**src/rtl/instruction_decode_fsm.sv**
```systemverilog
// Fetch/decode sequencer: ROM fetch, field split, dual source read,
// hazard-aware issue to the execution FSM and branch redirect.
module instruction_decode_fsm #(
  parameter int ROM_ADDR_W  = 16,
  parameter int INST_W      = 64,
  parameter int OP_W        = 16,
  parameter int DATA_ADDR_W = 16,
  parameter int DATA_ROW_W  = 96,
  parameter logic [OP_W-1:0] RETURN_OP = 16'h0001
) (
  input  logic                   Clock,
  input  logic                   Reset,
  input  logic                   iEnable,
  input  logic [ROM_ADDR_W-1:0]  iInitialIp,
  output logic [ROM_ADDR_W-1:0]  oInstructionAddress,
  input  logic [INST_W-1:0]      iInstruction,
  output logic [DATA_ADDR_W-1:0] oRAMReadAddress0,
  output logic [DATA_ADDR_W-1:0] oRAMReadAddress1,
  input  logic [DATA_ROW_W-1:0]  iRAMData0,
  input  logic [DATA_ROW_W-1:0]  iRAMData1,
  input  logic                   iExeBusy,
  input  logic [DATA_ADDR_W-1:0] iLastDestination,
  input  logic                   iBranchTaken,
  input  logic                   iBranchNotTaken,
  input  logic [ROM_ADDR_W-1:0]  iJumpIp,
  output logic                   oDecodeDone,
  output logic [OP_W-1:0]        oOperation,
  output logic [DATA_ADDR_W-1:0] oDestination,
  output logic [DATA_ROW_W-1:0]  oSource0,
  output logic [DATA_ROW_W-1:0]  oSource1,
  output logic [ROM_ADDR_W-1:0]  oCurrentIp,
  output logic                   oBusy,
  output logic                   oProgramDone
);

  typedef enum logic [2:0] {
    IDLE,
    FETCH,
    LATCH_INST,
    READ_DATA,
    ISSUE,
    WAIT_BRANCH
  } state_t;

  localparam logic [ROM_ADDR_W-1:0] IP_ONE = 1;

  state_t                 state;
  logic [ROM_ADDR_W-1:0]  ip;
  logic [DATA_ADDR_W-1:0] src0;
  logic [DATA_ADDR_W-1:0] src1;
  logic                   pending;

  logic [OP_W-1:0]        f_op;
  logic [DATA_ADDR_W-1:0] f_dest;
  logic [DATA_ADDR_W-1:0] f_src1;
  logic [DATA_ADDR_W-1:0] f_src0;
  logic                   hazard;
  logic                   issue_ok;
  logic                   is_branch;
  logic                   is_return;

  assign f_op   = iInstruction[INST_W-1 -: OP_W];
  assign f_dest = iInstruction[2*DATA_ADDR_W +: DATA_ADDR_W];
  assign f_src1 = iInstruction[DATA_ADDR_W +: DATA_ADDR_W];
  assign f_src0 = iInstruction[0 +: DATA_ADDR_W];

  assign hazard = iExeBusy &&
    (src0 == iLastDestination || src1 == iLastDestination);
  assign is_branch = oOperation[OP_W-1];
  assign is_return = oOperation == RETURN_OP;
  assign issue_ok  = state == ISSUE && !iExeBusy && !pending;

  // Strobes follow ISSUE and the live busy input, so they never
  // coincide with iExeBusy high.
  assign oDecodeDone  = issue_ok;
  assign oProgramDone = issue_ok && !is_branch && is_return;
  assign oBusy        = state != IDLE;

  assign oInstructionAddress = ip;
  // Sync RAM must see the source rows while ROM data is on the bus.
  assign oRAMReadAddress0 = (state == LATCH_INST) ? f_src0 : src0;
  assign oRAMReadAddress1 = (state == LATCH_INST) ? f_src1 : src1;

  always_ff @(posedge Clock or posedge Reset) begin
    if (Reset) begin
      state        <= IDLE;
      ip           <= '0;
      src0         <= '0;
      src1         <= '0;
      pending      <= 1'b0;
      oOperation   <= '0;
      oDestination <= '0;
      oSource0     <= '0;
      oSource1     <= '0;
      oCurrentIp   <= '0;
    end else begin
      unique case (state)
        IDLE: begin
          if (iEnable) begin
            ip    <= iInitialIp;
            state <= FETCH;
          end
        end
        FETCH: state <= LATCH_INST;
        LATCH_INST: begin
          oOperation   <= f_op;
          oDestination <= f_dest;
          src0         <= f_src0;
          src1         <= f_src1;
          oCurrentIp   <= ip;
          state        <= READ_DATA;
        end
        READ_DATA: begin
          oSource0 <= iRAMData0;
          oSource1 <= iRAMData1;
          state    <= ISSUE;
        end
        ISSUE: begin
          if (iExeBusy) begin
            if (hazard) pending <= 1'b1;
          end else if (pending) begin
            // re-read so the write-back row is captured
            pending <= 1'b0;
            state   <= READ_DATA;
          end else if (is_branch) begin
            state <= WAIT_BRANCH;
          end else if (is_return) begin
            state <= IDLE;
          end else begin
            ip    <= ip + IP_ONE;
            state <= FETCH;
          end
        end
        WAIT_BRANCH: begin
          if (iBranchTaken) begin
            ip    <= iJumpIp;
            state <= FETCH;
          end else if (iBranchNotTaken) begin
            ip    <= ip + IP_ONE;
            state <= FETCH;
          end
        end
        default: state <= IDLE;
      endcase
    end
  end

endmodule

```
**config.mk**
```make
export PLATFORM = ihp-sg13g2
export DESIGN_NAME = instruction_decode_fsm
export DESIGN_NICKNAME = d
export VERILOG_FILES = /design/src/rtl/instruction_decode_fsm.sv
export SDC_FILE = /design/constraint.sdc
export NUM_CORES = 1
export LEC_CHECK = 0
export ABC_AREA = 1
export BUFFER_PORTS_ARGS = -buffer_cell sg13g2_buf_2
export CAP_MARGIN = 20
export CORE_AREA = 20 20 270 273
export CTS_CLUSTER_SIZE = 8
export DETAILED_ROUTE_END_ITERATION = 6
export DIE_AREA = 0 0 290 293
export PLACE_DENSITY = 0.67
export REMOVE_ABC_BUFFERS = 1
export SETUP_SLACK_MARGIN = 0.1
export SLEW_MARGIN = 5
export SYNTH_ARGS = -nofsm -noshare
export SYNTH_HDL_FRONTEND = slang
export SYNTH_SLANG_ARGS = --single-unit
```
**constraint.sdc**
```tcl
create_clock -name Clock -period 7.21 [get_ports Clock]
set_clock_uncertainty 0.05 [all_clocks]
set_input_delay 0.721 -clock Clock [delete_from_list [all_inputs] [get_ports Clock]]
set_output_delay 0.721 -clock Clock [all_outputs]
set_load 0.05 [all_outputs]
```
After elaboration in Yosys (flattened, before gate mapping)
Cells that the tools add are included.
- register bits: 292
- bits in latches: 0
- RAM bits: 0
- bits in read-only memories: 0
- bits of input ports: 310
- output and inout port bits: 291
- logic and storage cells: 61
- memories kept: 0
- add/sub/neg operators: 1
- multipliers: 0
- div/mod/pow operators: 0
- order comparisons: 0
- equality and inequality tests: 15
- shift-type cells: 0
- mux-type cells: 20
- bitwise gates (word level): 0
- reduce and logical (&&, ||, !) cells: 15
- operators by type and width (kind ; number):
    two-way mux 16 bit ; 9
    one-hot mux 16 bit (3 select lines) ; 1
    == test 16 bit ; 2
    two-way mux 3 bit ; 6
    one-hot mux 3 bit (6 select lines) ; 1
    adder 16 x 1 -> 16 bit (second input constant) ; 1
    == test 16 x 1 -> 1 bit (second input constant) ; 1
    != test 2 bit (second input constant) ; 5
    AND reduction 7 bit ; 1
    == test 3 x 2 -> 1 bit (second input constant) ; 2
    == test 3 bit (second input constant) ; 2
    nonzero test 3 bit ; 2
    logical AND 1 bit ; 5
    == test 3 x 1 -> 1 bit (second input constant) ; 1
    logical NOT 1 bit ; 3
    logical NOT 3 bit ; 1
    two-way mux 1 bit ; 3
    != test 3 bit (second input constant) ; 1
    AND reduction 3 bit ; 1
    != test 2 x 1 -> 1 bit (second input constant) ; 1
    AND reduction 2 bit ; 1
    logical OR 1 bit ; 1

Longest topological paths before layout
Gate-level depths: netlist of the first run.
- word-level depth: 6
- depth in mapped cells: 15
- gate-level depth less buffers: 14

Worst setup path before layout of the first run
Ideal clock, no wire load.
- path kind: input -> output
- start: input iExeBusy
- end: output oProgramDone
- data arrival time: 1.729 ns
- data required time: 6.439 ns
- setup slack: 4.710 ns
- stages: 2
- cells stage by stage: nor3_1 > nor2b_1
- word-level cells in the longest chain between the ends: 5
- ends and longest elaborated chain (element ; line ; text):
    start, declared ; 21 ; input logic iExeBusy,
    logical NOT 1 bit ; 71 ; assign issue_ok = state == ISSUE && !iExeBusy && !pending;
    logical AND 1 bit (2 in a row) ; 71 ;
    logical AND 1 bit (2 in a row) ; 76 ; assign oProgramDone = issue_ok && !is_branch && is_return;
    end, declared ; 33 ; output logic oProgramDone
No other way between the ends.

Worst setup path after layout of the first run
- start: register state[0]
- end: output oRAMReadAddress1[11]
- word-level cells in the longest chain between the ends: 2
- ends and longest elaborated chain (element ; line ; text):
    start, declared ; 47 ; state_t state;
    start signal, assigned ; 86 ; state <= IDLE;
    start signal, assigned ; 101 ; state <= FETCH;
    start signal, assigned ; 104 ; FETCH: state <= LATCH_INST;
    == test 3 x 2 -> 1 bit ; 82 ; assign oRAMReadAddress1 = (state == LATCH_INST) ? f_src1 : src1;
    two-way mux 16 bit ; - ;
    end, declared ; 18 ; output logic [DATA_ADDR_W-1:0] oRAMReadAddress1,
No other way between the ends.

==> results of run 1 <==
## per-stage QoR
step | total power [mW] | area [um2] | util (%) | hold WS (ns) | std cells
floorplan | 6.985 | 21320 | - | 0.2462 | 801
global placement | 7.082 | 27470 | 44.12 | 0.2278 | 1499
detailed placement | 7.106 | 27470 | 44.12 | 0.2328 | 1499
CTS | 8.482 | 29510 | 47.39 | 0.2399 | 1549
global route | 8.746 | 29510 | 47.39 | 0.2589 | 1549
finish | 8.451 | 29510 | 47.39 | 0.2389 | 1549
## critical path, delay by kind of cell (launching register included)
kind | cells | cell delay [ns]
buffers and inverters | 4 | 0.76
and+or+nand+nor | 2 | 0.43
DFF | 1 | 0.19
muxes | 1 | 0.17
## cells in the mapped netlist, drive strengths merged
cell / number / area (um2)
a21o: 1 / 12.70
a21oi: 18 / 174.2
a221oi: 9 / 130.6
a22oi: 22 / 238.7
and2: 1 / 9.072
and3: 1 / 12.70
and4: 1 / 14.52
buf: 41 / 324.8
dfrbpq: 292 / 14300
inv: 40 / 226.8
mux2: 252 / 4572
nand2: 34 / 257.6
nand2b: 5 / 45.36
nand3: 9 / 81.65
nand4: 7 / 76.20
nor2: 23 / 170.6
nor2b: 9 / 81.65
nor3: 6 / 76.20
nor4: 8 / 87.09
o21ai: 30 / 272.2
or2: 1 / 9.072
xnor2: 16 / 232.2
xor2: 16 / 232.2
## cells by family after synthesis
| kind of cell | count (synthesis) | synth area share (%) |
|---|---|---|
| flip-flops | 292 | 66.09 |
| multiplexers | 252 | 21.13 |
| AND/OR/NAND/NOR | 105 | 4.259 |
| buffers and inverters | 81 | 2.549 |
| AO/OA/AOI/OAI | 80 | 3.827 |
| XOR/XNOR | 32 | 2.146 |
## metal layers
metal | vias up | wire length [um] | GRT usage (%)
Metal5 | - | 0 | 0
Metal2 | 4249 | 28010 | 19.31
Metal1 | 4618 | - | -
Metal3 | 85 | 32770 | 17.48
Metal4 | 0 | 665 | 0.07139
## flip-flops by register name (all words and copies together) (netlist names)
| name | flops |
|---|---|
| src0 | 16 |
| state | 3 |
| oSource0 | 96 |
| oDestination | 16 |
| oCurrentIp | 16 |
| src1 | 16 |
| oSource1 | 96 |
| oInstructionAddress | 16 |
| pending | 1 |
| oOperation | 16 |
## power breakdown
group	internal [mW]	switching (mW)	total [mW]
logic	1.20	2.24	3.44
clock network	0.896	0.468	1.37
registers	3.34	0.307	3.64
total	5.44	3.01	8.45
## worst max-delay path by stage
stage | cells after the start | from | to | slack (ns)
after detailed placement | 9 | Reset | oInstructionAddress[11] | 4.49
after global routing | 7 | state[0] | oRAMReadAddress1[11] | 4.32
after floorplan | 3 | state[1] | oSource0[0] | -2.95
after CTS | 7 | state[0] | oRAMReadAddress1[11] | 4.48
final | 7 | state[0] | oRAMReadAddress1[11] | 4.57
after global placement | 9 | Reset | oInstructionAddress[11] | 4.53
## layout make-up
cell class / count / area (um2) / area share [%]
clock buffers: 49 / 2027 / 6.867
clock inverters: 1 / 10.89 / 0.03689
inverters: 40 / 226.8 / 0.7685
multi-input cells: 469 / 6788 / 23.00
flip-flops and latches: 292 / 14300 / 48.47
repair buffers: 698 / 6154 / 20.85
==> results.txt, run 1 <==
----------------------------------------------------
[Outcome]
  Outcome ... completed

[Logic synthesis]
  Unique cell type count in the Yosys netlist ... 31
  Post-synthesis sequential area ratio ... 66.09%
  Synthesized instance count ... 842
  Flip-flop and latch count after synthesis ... 292
  Mean area per synthesized cell ... 25.71 um2
  Ys Warns ... 1
  Area of the mapped netlist ... 0.02164 mm2

[Detailed routing]
  Wire length after detailed routing ... 61440 um
  Vias per cell ... 5.779
  DRC violation count after routing ... 0
  DR WL/cell ... 39.66 um
  DRT antenna net count ... 0
  DRT Pass-1 Iters ... 4
  Initial DRC count ... 382
  Via count ... 8952

[Clock tree]
  CTS root buf ... buf_8
  TritonCTS clock tree ... done
  Clock Sinks ... 292
  Clock latency reported for the late side of the worst-skew pair ... 0.31 ns
  Clock input transition at the sequential cells of the worst setup and hold paths ... 0.02 ns
  CTS Buffer Depth ... 3
  Setup Fix Bufs, Post-CTS ... 0
  Count of H-tree levels built during CTS ... 3
  Number of buffers added by the clock tree synthesis step ... 46
  Post-CTS Resized ... 0
  Hold-fix buffer count after cts ... 0

[Cells and area]
  Total Nets Final ... 1857
  Syn-to-layout area delta ... 36.35%
  Most common library cell in the layout ignoring fill and taps ... buf_2
  Fillers ... 3458
  Ratio of cells with drive above 1 in the final layout ... 42.87%
  Commonest non-fill, non-tap cells in the layout ... 600 x buf_2, 292 x dfrbpq_1, 252 x mux2_1
  Final antenna diode count ... 0

[STA]
  Hold violation count in the final report ... 0
  Pins over their fanout limit ... 0
  Max Clock Freq ... 379.3 MHz
  Period utilisation layout ... 36.56%
  Final count of negative-setup-slack endpoints ... 0
  Min Tclk post-route ... 2.636 ns
  Setup repair after global routing missed its margin ... no
  Total Neg Setup Slack ... 0 ns
  Least-Margin Pin Slew ... 0.7355 ns
  Least setup slack across all paths after layout ... 4.574 ns
  Tightest slew margin relative to the limit ... 70.67%
  Final number of max-transition violations ... 0

[Worst setup path]
  Launch point of the worst reg-to-reg path ... state[0]
  Length in cells of the worst reg-to-reg path ... 8
  Endpoint of the most critical register-to-register path ... oSource0[26]
  Sort of element at the end of the critical path ... output port
  Critical path, cell by cell ... nor2_1 > nand2_1 > buf_1 > buf_1 > buf_1 > mux2_1 > buf_2
  Flop2flop setup slack ... 4.81 ns
  Slowest Stage Delay on Critical Path ... 0.29 ns
  Critical Path Source Type ... register
  Highest fanout seen on the critical path ... 8
  Signal arrival time at the worst endpoint ... 1.87 ns
  Worst Path Required ... 6.44 ns
  Most repeated library cell on the critical path ... buf_1
  Critical-path cell with the highest stage delay ... nand2_1
  Worst Setup Path Type ... register to output port

[Global route]
  All-layer global routing usage ... 9.191%
  First-pass GRT wire length ... 86260 um
  Via count of the first global-routing pass ... 10096
  Maximum number of pins on one net before global-route repair ... 9
  GR Overflow Total ... 0
  Number of antenna violations at the first check in global routing ... 0

[Die]
  Die Footprint ... 0.08497 mm2
  Die span in y ... 293 um
  Initial Util ... 34.76%
  Total I/O pin count ... 601
  Rows ... 66
  Die Wd ... 290 um
  Number of tap cells inserted ... 0
  Total core area ... 0.06227 mm2

[Run]
  Number of max-cap violations ... 0

[Hold path]
  Hold Startpoint ... oCurrentIp[10]
  Worst hold path depth ... 2
  Type of the worst min-delay path ... register to register
  Terminating pin of the worst hold path ... oCurrentIp[10]

[Placement]
  Post-detail-place hpwl ... 52500 um
  Number of buffers inserted by port buffering ... 600
  Gp weighted congestion ... 0.6510
  Place WS ... 4.494 ns

[Power and ir drop]
  Lkg Pwr ... 2293 nW
  Peak VDD IR ... 5012 uV
  Power density of the placed cells ... 286.4 mW/mm2

----------------------------------------------------
Note: power is estimated with default switching activity, not from simulation.
==> run 2, diff against run 1 <==
--- a/config.mk
+++ b/config.mk
@@ -5,14 +5,14 @@
 export SDC_FILE = /design/constraint.sdc
 export NUM_CORES = 1
 export LEC_CHECK = 0
-export ABC_AREA = 1
+export ABC_AREA = 0
 export BUFFER_PORTS_ARGS = -buffer_cell sg13g2_buf_2
 export CAP_MARGIN = 20
-export CORE_AREA = 20 20 270 273
+export CORE_AREA = 20 20 276 279
 export CTS_CLUSTER_SIZE = 8
 export DETAILED_ROUTE_END_ITERATION = 6
-export DIE_AREA = 0 0 290 293
-export PLACE_DENSITY = 0.67
+export DIE_AREA = 0 0 296 299
+export PLACE_DENSITY = 0.66
 export REMOVE_ABC_BUFFERS = 1
 export SETUP_SLACK_MARGIN = 0.1
 export SLEW_MARGIN = 5
==> constraint.sdc (replaced) <==
create_clock -name Clock -period 2.5 [get_ports Clock]
set_clock_uncertainty 0.05 [all_clocks]
set_input_delay 0.25 -clock Clock [delete_from_list [all_inputs] [get_ports Clock]]
set_output_delay 0.25 -clock Clock [all_outputs]
set_load 0.05 [all_outputs]
==> results.txt, run 2 <==
----------------------------------------------------
[Run]
  Number of max-cap violations ... 0

[Clock tree]
  Clock Sinks ... 292
  Post-CTS Resized ... 0
  TritonCTS clock tree ... done
  Hold-fix buffer count after cts ... 0
  Count of H-tree levels built during CTS ... 3
  CTS root buf ... buf_8
  Number of buffers added by the clock tree synthesis step ... 46
  Clock latency reported for the late side of the worst-skew pair ... 0.31 ns
  Setup Fix Bufs, Post-CTS ... 0
  Clock input transition at the sequential cells of the worst setup and hold paths ... 0.03 ns
  CTS Buffer Depth ... 3

[Logic synthesis]
  Unique cell type count in the Yosys netlist ... 33
  Predominant post-synthesis flop cell ... dfrbpq_1
  Cell taking the most area after synthesis ... dfrbpq_1
  Post-synthesis sequential area ratio ... 63.13%
  Flip-flop and latch count after synthesis ... 292
  Top post-synthesis cells by area ... dfrbpq_1 63%, mux2_1 22%, o21ai_1 1.3%
  Mean area per synthesized cell ... 25.60 um2
  Area fraction of the dominant cell type after synthesis ... 63.13%
  Most used standard cell by instance count after synthesis ... dfrbpq_1
  Most numerous cell types in the synthesized netlist ... 292 x dfrbpq_1, 276 x mux2_1, 33 x o21ai_1, 29 x buf_2, 23 x inv_1
  Area of the mapped netlist ... 0.02266 mm2
  Ys Warns ... 1
  Synthesized instance count ... 885

[Global route]
  All-layer global routing usage ... 8.974%
  Number of antenna violations at the first check in global routing ... 0
  First-pass GRT wire length ... 88250 um
  Via count of the first global-routing pass ... 10269
  Maximum number of pins on one net before global-route repair ... 9
  GR Overflow Total ... 0

[Detailed routing]
  Initial DRC count ... 442
  DRT Pass-1 Iters ... 5
  Sum of Metal3 wire segment lengths after detailed routing ... 31290 um
  Wire length on Metal4 ... 900 um
  Uppermost layer routed ... Metal4
  DRT antenna net count ... 0
  DR WL/cell ... 39.33 um
  Vias per cell ... 5.909
  DRC violation count after routing ... 0
  Wire length after detailed routing ... 63120 um
  Wire length the detailed router placed on Metal2 ... 30930 um
  Via count ... 9484

[STA]
  Worst hold margin ... 0.06102 ns
  Least-Margin Pin Slew ... 0.4265 ns
  Pins over their fanout limit ... 0
  Setup repair after global routing missed its margin ... no
  Tightest slew margin relative to the limit ... 82.99%
  Final count of negative-setup-slack endpoints ... 0
  Hold violation count in the final report ... 0
  Min Tclk post-route ... 2.064 ns
  Period utilisation layout ... 82.56%
  Max Clock Freq ... 484.5 MHz
  Final number of max-transition violations ... 0
  Total Neg Setup Slack ... 0 ns

[Hold path]
  Hold Startpoint ... iJumpIp[0]
  Terminating pin of the worst hold path ... oInstructionAddress[0]
  Worst hold path depth ... 3
  Type of the worst min-delay path ... input pin to register

[Die]
  Rows ... 67
  Die Footprint ... 0.08850 mm2
  Total I/O pin count ... 601
  Initial Util ... 34.97%
  Number of tap cells inserted ... 0
  Die Wd ... 296 um
  Die span in y ... 299 um
  Total core area ... 0.06479 mm2

[Cells and area]
  Syn-to-layout area delta ... 34.31%
  Final antenna diode count ... 0
  Total Nets Final ... 1913
  Largest registers ... oSource0 x96, oSource1 x96
  Most common library cell in the layout ignoring fill and taps ... buf_2
  Commonest non-fill, non-tap cells in the layout ... 609 x buf_2, 292 x dfrbpq_1, 276 x mux2_1
  Finished layout cell area ... 0.03043 mm2
  Ratio of cells with drive above 1 in the final layout ... 41.62%

[Power and ir drop]
  P_sw ... 8.550 mW
  Lkg Pwr ... 2397 nW
  Share of power burned in registers ... 43.6%
  Clock network fraction of design power ... 16.4%
  Final Total Pwr ... 24.16 mW
  Power density of the placed cells ... 793.8 mW/mm2
  Combinational share of power ... 40.0%
  Switching power share of the total ... 35.39%
  Peak VDD IR ... 14000 uV
  Internal power summed over all cells ... 15.61 mW

[Placement]
  Number of buffers inserted by port buffering ... 600
  Gp weighted congestion ... 0.6826
  Post-place instance area ... 0.02840 mm2
  Post-detail-place hpwl ... 52980 um

[Worst setup path]
  Worst Setup Path Type ... register to output port
  Worst Path Required ... 2.20 ns
  Sort of element at the end of the critical path ... output port
  Launch point of the worst reg-to-reg path ... state[2]
  Length in cells of the worst reg-to-reg path ... 6
  Flop2flop setup slack ... 0.76 ns
  Critical Path Source Type ... register
  Endpoint of the most critical register-to-register path ... oDestination[14]
  Highest fanout seen on the critical path ... 8
  Signal arrival time at the worst endpoint ... 1.76 ns

[Outcome]
  Outcome ... completed

----------------------------------------------------
-- run 2: cell types whose count changed in the layout (fill, tap and decap cells not counted), sizes merged, moves of 8 or more --
cell / change
mux2: +24
nand2b: +8
a22oi: -17
nand2: -10
nand4: +10
inv: -17
nand3b: +9
and3: +13
nor2: -15
nand3: +12
buf: +32
-- run 2: worst max-delay path: stages (launching register included) --
cell and delay, ns:
dfrbpq_1 0.23, nand2b_1 0.14, nor2_1 0.20, buf_1 0.25
buf_1 0.27, mux2_1 0.22, buf_2 0.14
-- run 2: cell type report --
type / count / area, um2
Fill cell: 3626 / 34360
Sequential cell: 292 / 14300
Multi-Input combinational cell: 510 / 7508
Timing Repair Buffer: 730 / 6459
Clock buffer: 49 / 2027
Inverter: 23 / 125.2
Clock inverter: 1 / 10.89
-- run 2: worst max path at each step --
stage / end / depth (start not counted) / slack (ns) / startpoint
2_1_floorplan: oCurrentIp[0] / 1 / -2.93 / Reset
5_1_grt: oRAMReadAddress0[8] / 6 / 0.24 / state[2]
6_report: oRAMReadAddress1[8] / 6 / 0.44 / state[2]
3_5_place_dp: oRAMReadAddress1[8] / 6 / 0.73 / state[2]
4_1_cts: oRAMReadAddress1[8] / 6 / 0.36 / state[2]
3_3_place_gp: oRAMReadAddress0[13] / 6 / 0.79 / state[2]
-- run 2: cell families (layout without fill, tap and decap cells) --
family	after synthesis	after routing	synth area share [%]
flip-flops	292	292	63.13
multiplexers	276	276	22.10
AND/OR/NAND/NOR	142	142	6.342
buffers and inverters	83	803	3.739
AO/OA/AOI/OAI	59	59	2.577
XOR/XNOR	33	33	2.114
-- run 2: per-layer routing --
layer | vias to the layer above | GRT usage, %
Metal1 | 4814 | -
Metal2 | 4531 | 20.40
Metal3 | 139 | 15.85
Metal4 | 0 | 0.05352
Metal5 | - | 0
-- run 2: through the flow --
stage,util (%),instances,worst slack [ns]
floorplan,-,825,-2.934
global placement,43.83,1555,0.7930
detailed placement,43.83,1555,0.7329
CTS,46.97,1605,0.3614
global route,46.97,1605,0.2366
finish,46.97,1605,0.4359
-- run 2: power by group through the flow --
stage	Sequential (mW)	Combinational, mW	Clock (mW)
after global routing	10.7	10.1	4.15
after detailed placement	10.6	9.65	0
final	10.5	9.66	3.96
after global placement	10.6	9.61	0
after floorplan	13.8	4.29	0
after CTS	10.6	9.69	4.01
==> run 3, diff against run 2 <==
--- a/config.mk
+++ b/config.mk
@@ -5,14 +5,14 @@
 export SDC_FILE = /design/constraint.sdc
 export NUM_CORES = 1
 export LEC_CHECK = 0
-export ABC_AREA = 0
+export ABC_AREA = 1
 export BUFFER_PORTS_ARGS = -buffer_cell sg13g2_buf_2
 export CAP_MARGIN = 20
-export CORE_AREA = 20 20 276 279
+export CORE_AREA = 20 20 270 273
 export CTS_CLUSTER_SIZE = 8
 export DETAILED_ROUTE_END_ITERATION = 6
-export DIE_AREA = 0 0 296 299
-export PLACE_DENSITY = 0.66
+export DIE_AREA = 0 0 290 293
+export PLACE_DENSITY = 0.67
 export REMOVE_ABC_BUFFERS = 1
 export SETUP_SLACK_MARGIN = 0.1
 export SLEW_MARGIN = 5
==> constraint.sdc (replaced) <==
create_clock -name Clock -period 1.9 [get_ports Clock]
set_clock_uncertainty 0.05 [all_clocks]
set_input_delay 0.19 -clock Clock [delete_from_list [all_inputs] [get_ports Clock]]
set_output_delay 0.19 -clock Clock [all_outputs]
set_load 0.05 [all_outputs]
==> results.txt, run 3 (same netlist as run 1, synthesis figures left out) <==
----------------------------------------------------
[Outcome]
  Outcome ... completed

[Worst setup path]
  Sort of element at the end of the critical path ... register
  Worst Setup Path Type ... register to register
  Signal arrival time at the worst endpoint ... 1.79 ns
  Critical Path Source Type ... register
  Highest fanout seen on the critical path ... 8
  Flop2flop setup slack ... 0.24 ns
  Worst Path Required ... 2.04 ns

[Power and ir drop]
  P_sw ... 11.91 mW
  Share of power burned in registers ... 42.5%
  Peak VDD IR ... 26460 uV
  Final Total Pwr ... 32.82 mW
  Power density of the placed cells ... 1010 mW/mm2
  Internal power summed over all cells ... 20.91 mW
  Lkg Pwr ... 2177 nW
  Clock network fraction of design power ... 16.1%
  Combinational share of power ... 41.5%
  Switching power share of the total ... 36.28%

[Placement]
  Instance count after placement with tap cells included ... 1527
  Place WS ... 0.09685 ns
  Post-detail-place hpwl ... 53780 um
  Gp weighted congestion ... 0.6374
  Number of buffers inserted by port buffering ... 600

[STA]
  Setup repair after global routing missed its margin ... no
  Final number of max-transition violations ... 0
  Final count of negative-setup-slack endpoints ... 0
  Least-Margin Pin Slew ... 0.4005 ns
  Max Clock Freq ... 604.0 MHz
  Tightest slew margin relative to the limit ... 84.03%
  Least setup slack across all paths after layout ... 0.2445 ns
  Min Tclk post-route ... 1.656 ns
  Hold violation count in the final report ... 0
  Period utilisation layout ... 87.13%
  Pins over their fanout limit ... 0

[Global route]
  GR Overflow Total ... 0
  Maximum number of pins on one net before global-route repair ... 9
  Number of antenna violations at the first check in global routing ... 0
  First-pass GRT wire length ... 94640 um
  Via count of the first global-routing pass ... 10886
  All-layer global routing usage ... 10.10%

[Die]
  Die Wd ... 290 um
  Initial Util ... 34.76%
  Total core area ... 0.06227 mm2
  Die span in y ... 293 um
  Total I/O pin count ... 601
  Die Footprint ... 0.08497 mm2
  Number of tap cells inserted ... 0
  Rows ... 66

[Clock tree]
  Number of buffers added by the clock tree synthesis step ... 46
  TritonCTS clock tree ... done
  Clock Sinks ... 292
  Count of H-tree levels built during CTS ... 3
  CTS Buffer Depth ... 3
  CTS root buf ... buf_8
  Clock latency reported for the late side of the worst-skew pair ... 0.31 ns
  Clock input transition at the sequential cells of the worst setup and hold paths ... 0.03 ns

[Cells and area]
  Commonest non-fill, non-tap cells in the layout ... 613 x buf_2, 292 x dfrbpq_1, 252 x mux2_1
  Reg area ... 0.01430 mm2
  Combined area of the multi-input logic cells ... 0.006809 mm2
  Final standard cell count with taps included and fillers excluded ... 1749
  Largest registers ... oSource0 x96, oSource1 x96
  Syn-to-layout area delta ... 50.21%
  Total Nets Final ... 2057
  Final antenna diode count ... 0
  Utilization of the core after routing ... 52.21%
  Fillers ... 3196
  Ratio of cells with drive above 1 in the final layout ... 39.34%
  Most common library cell in the layout ignoring fill and taps ... buf_2

[Detailed routing]
  DR WL/cell ... 39.90 um
  Initial DRC count ... 588
  Vias per cell ... 5.796
  DRT Pass-1 Iters ... 4
  Via count ... 10138
  Wire length after detailed routing ... 69790 um
  DRT antenna net count ... 0
  DRC violation count after routing ... 0

[Run]
  Number of max-cap violations ... 0

[Hold path]
  Type of the worst min-delay path ... input pin to register

----------------------------------------------------
==> run 3: through the flow <==
stage                     hold WS (ns)  TNS [ns]  area, um2
after global routing        -0.0008316         0      32510
final                          0.02660         0      32510
after CTS                   0.00003689         0      31940
after floorplan                 0.2462  -2709.97      21320
after detailed placement        0.2352         0      27750
after global placement          0.2309         0      27740
==> run 3: final timing paths <==
check | cells after the start | startpoint | endpoint
min in group asynchronous | 3 | Reset | src0[9]
setup reg to reg | 14 | state[1] | oInstructionAddress[15]
max in group asynchronous | 6 | Reset | oSource0[33]
hold / removal | 2 | iRAMData0[10] | oSource0[10]
hold reg to reg | 2 | oCurrentIp[1] | oCurrentIp[1]
setup / recovery | 14 | state[1] | oInstructionAddress[15]
==> run 3: metal layers <==
layer | wire [um] | track usage (%) | vias up
Metal2 | 33730 | 22.36 | 4908
Metal5 | 145 | 0.05622 | -
Metal4 | 1412 | 0.2550 | 6
Metal3 | 34500 | 18.14 | 197
Metal1 | - | - | 5027
==> run 3: worst max-delay path: stages (launching register included) <==
cell      delay [ns]
dfrbpq_1        0.22
nor2_2          0.07
inv_2           0.04
buf_1           0.08
nor2_1          0.05
inv_1           0.04
nor3_1          0.04
nor2b_1         0.09
inv_1           0.08
nor2_1          0.12
nor2b_2         0.17
inv_2           0.08
buf_1           0.16
a221oi_1        0.16
a21oi_2         0.09
==> run 3: area by class of cell <==
class                      instances  share of cell area (%)
clock buffer                      49                   6.234
clock inverter                     1                 0.03348
inverter                          40                  0.6976
multi-input combinational        469                   20.94
sequential                       292                   44.00
timing repair buffer             898                   28.09
==> run 3: repair_timing <==
action                                  CTS  global route
pin swaps                                 1             6
setup buffers                             2            11
gates resized for setup                   2             5
hold endpoints to repair                130            29
endpoints found under the setup margin   10            30
hold buffers                            130            29
==> run 3: power by group through the flow <==
stage | registers, mW | logic (mW) | clock network [mW]
floorplan | 16.6 | 4.88 | 0
detailed placement | 13.9 | 13.2 | 0
global route | 14.1 | 14.2 | 5.50
global placement | 13.8 | 13.1 | 0
CTS | 13.9 | 13.4 | 5.29
finish | 13.9 | 13.6 | 5.27
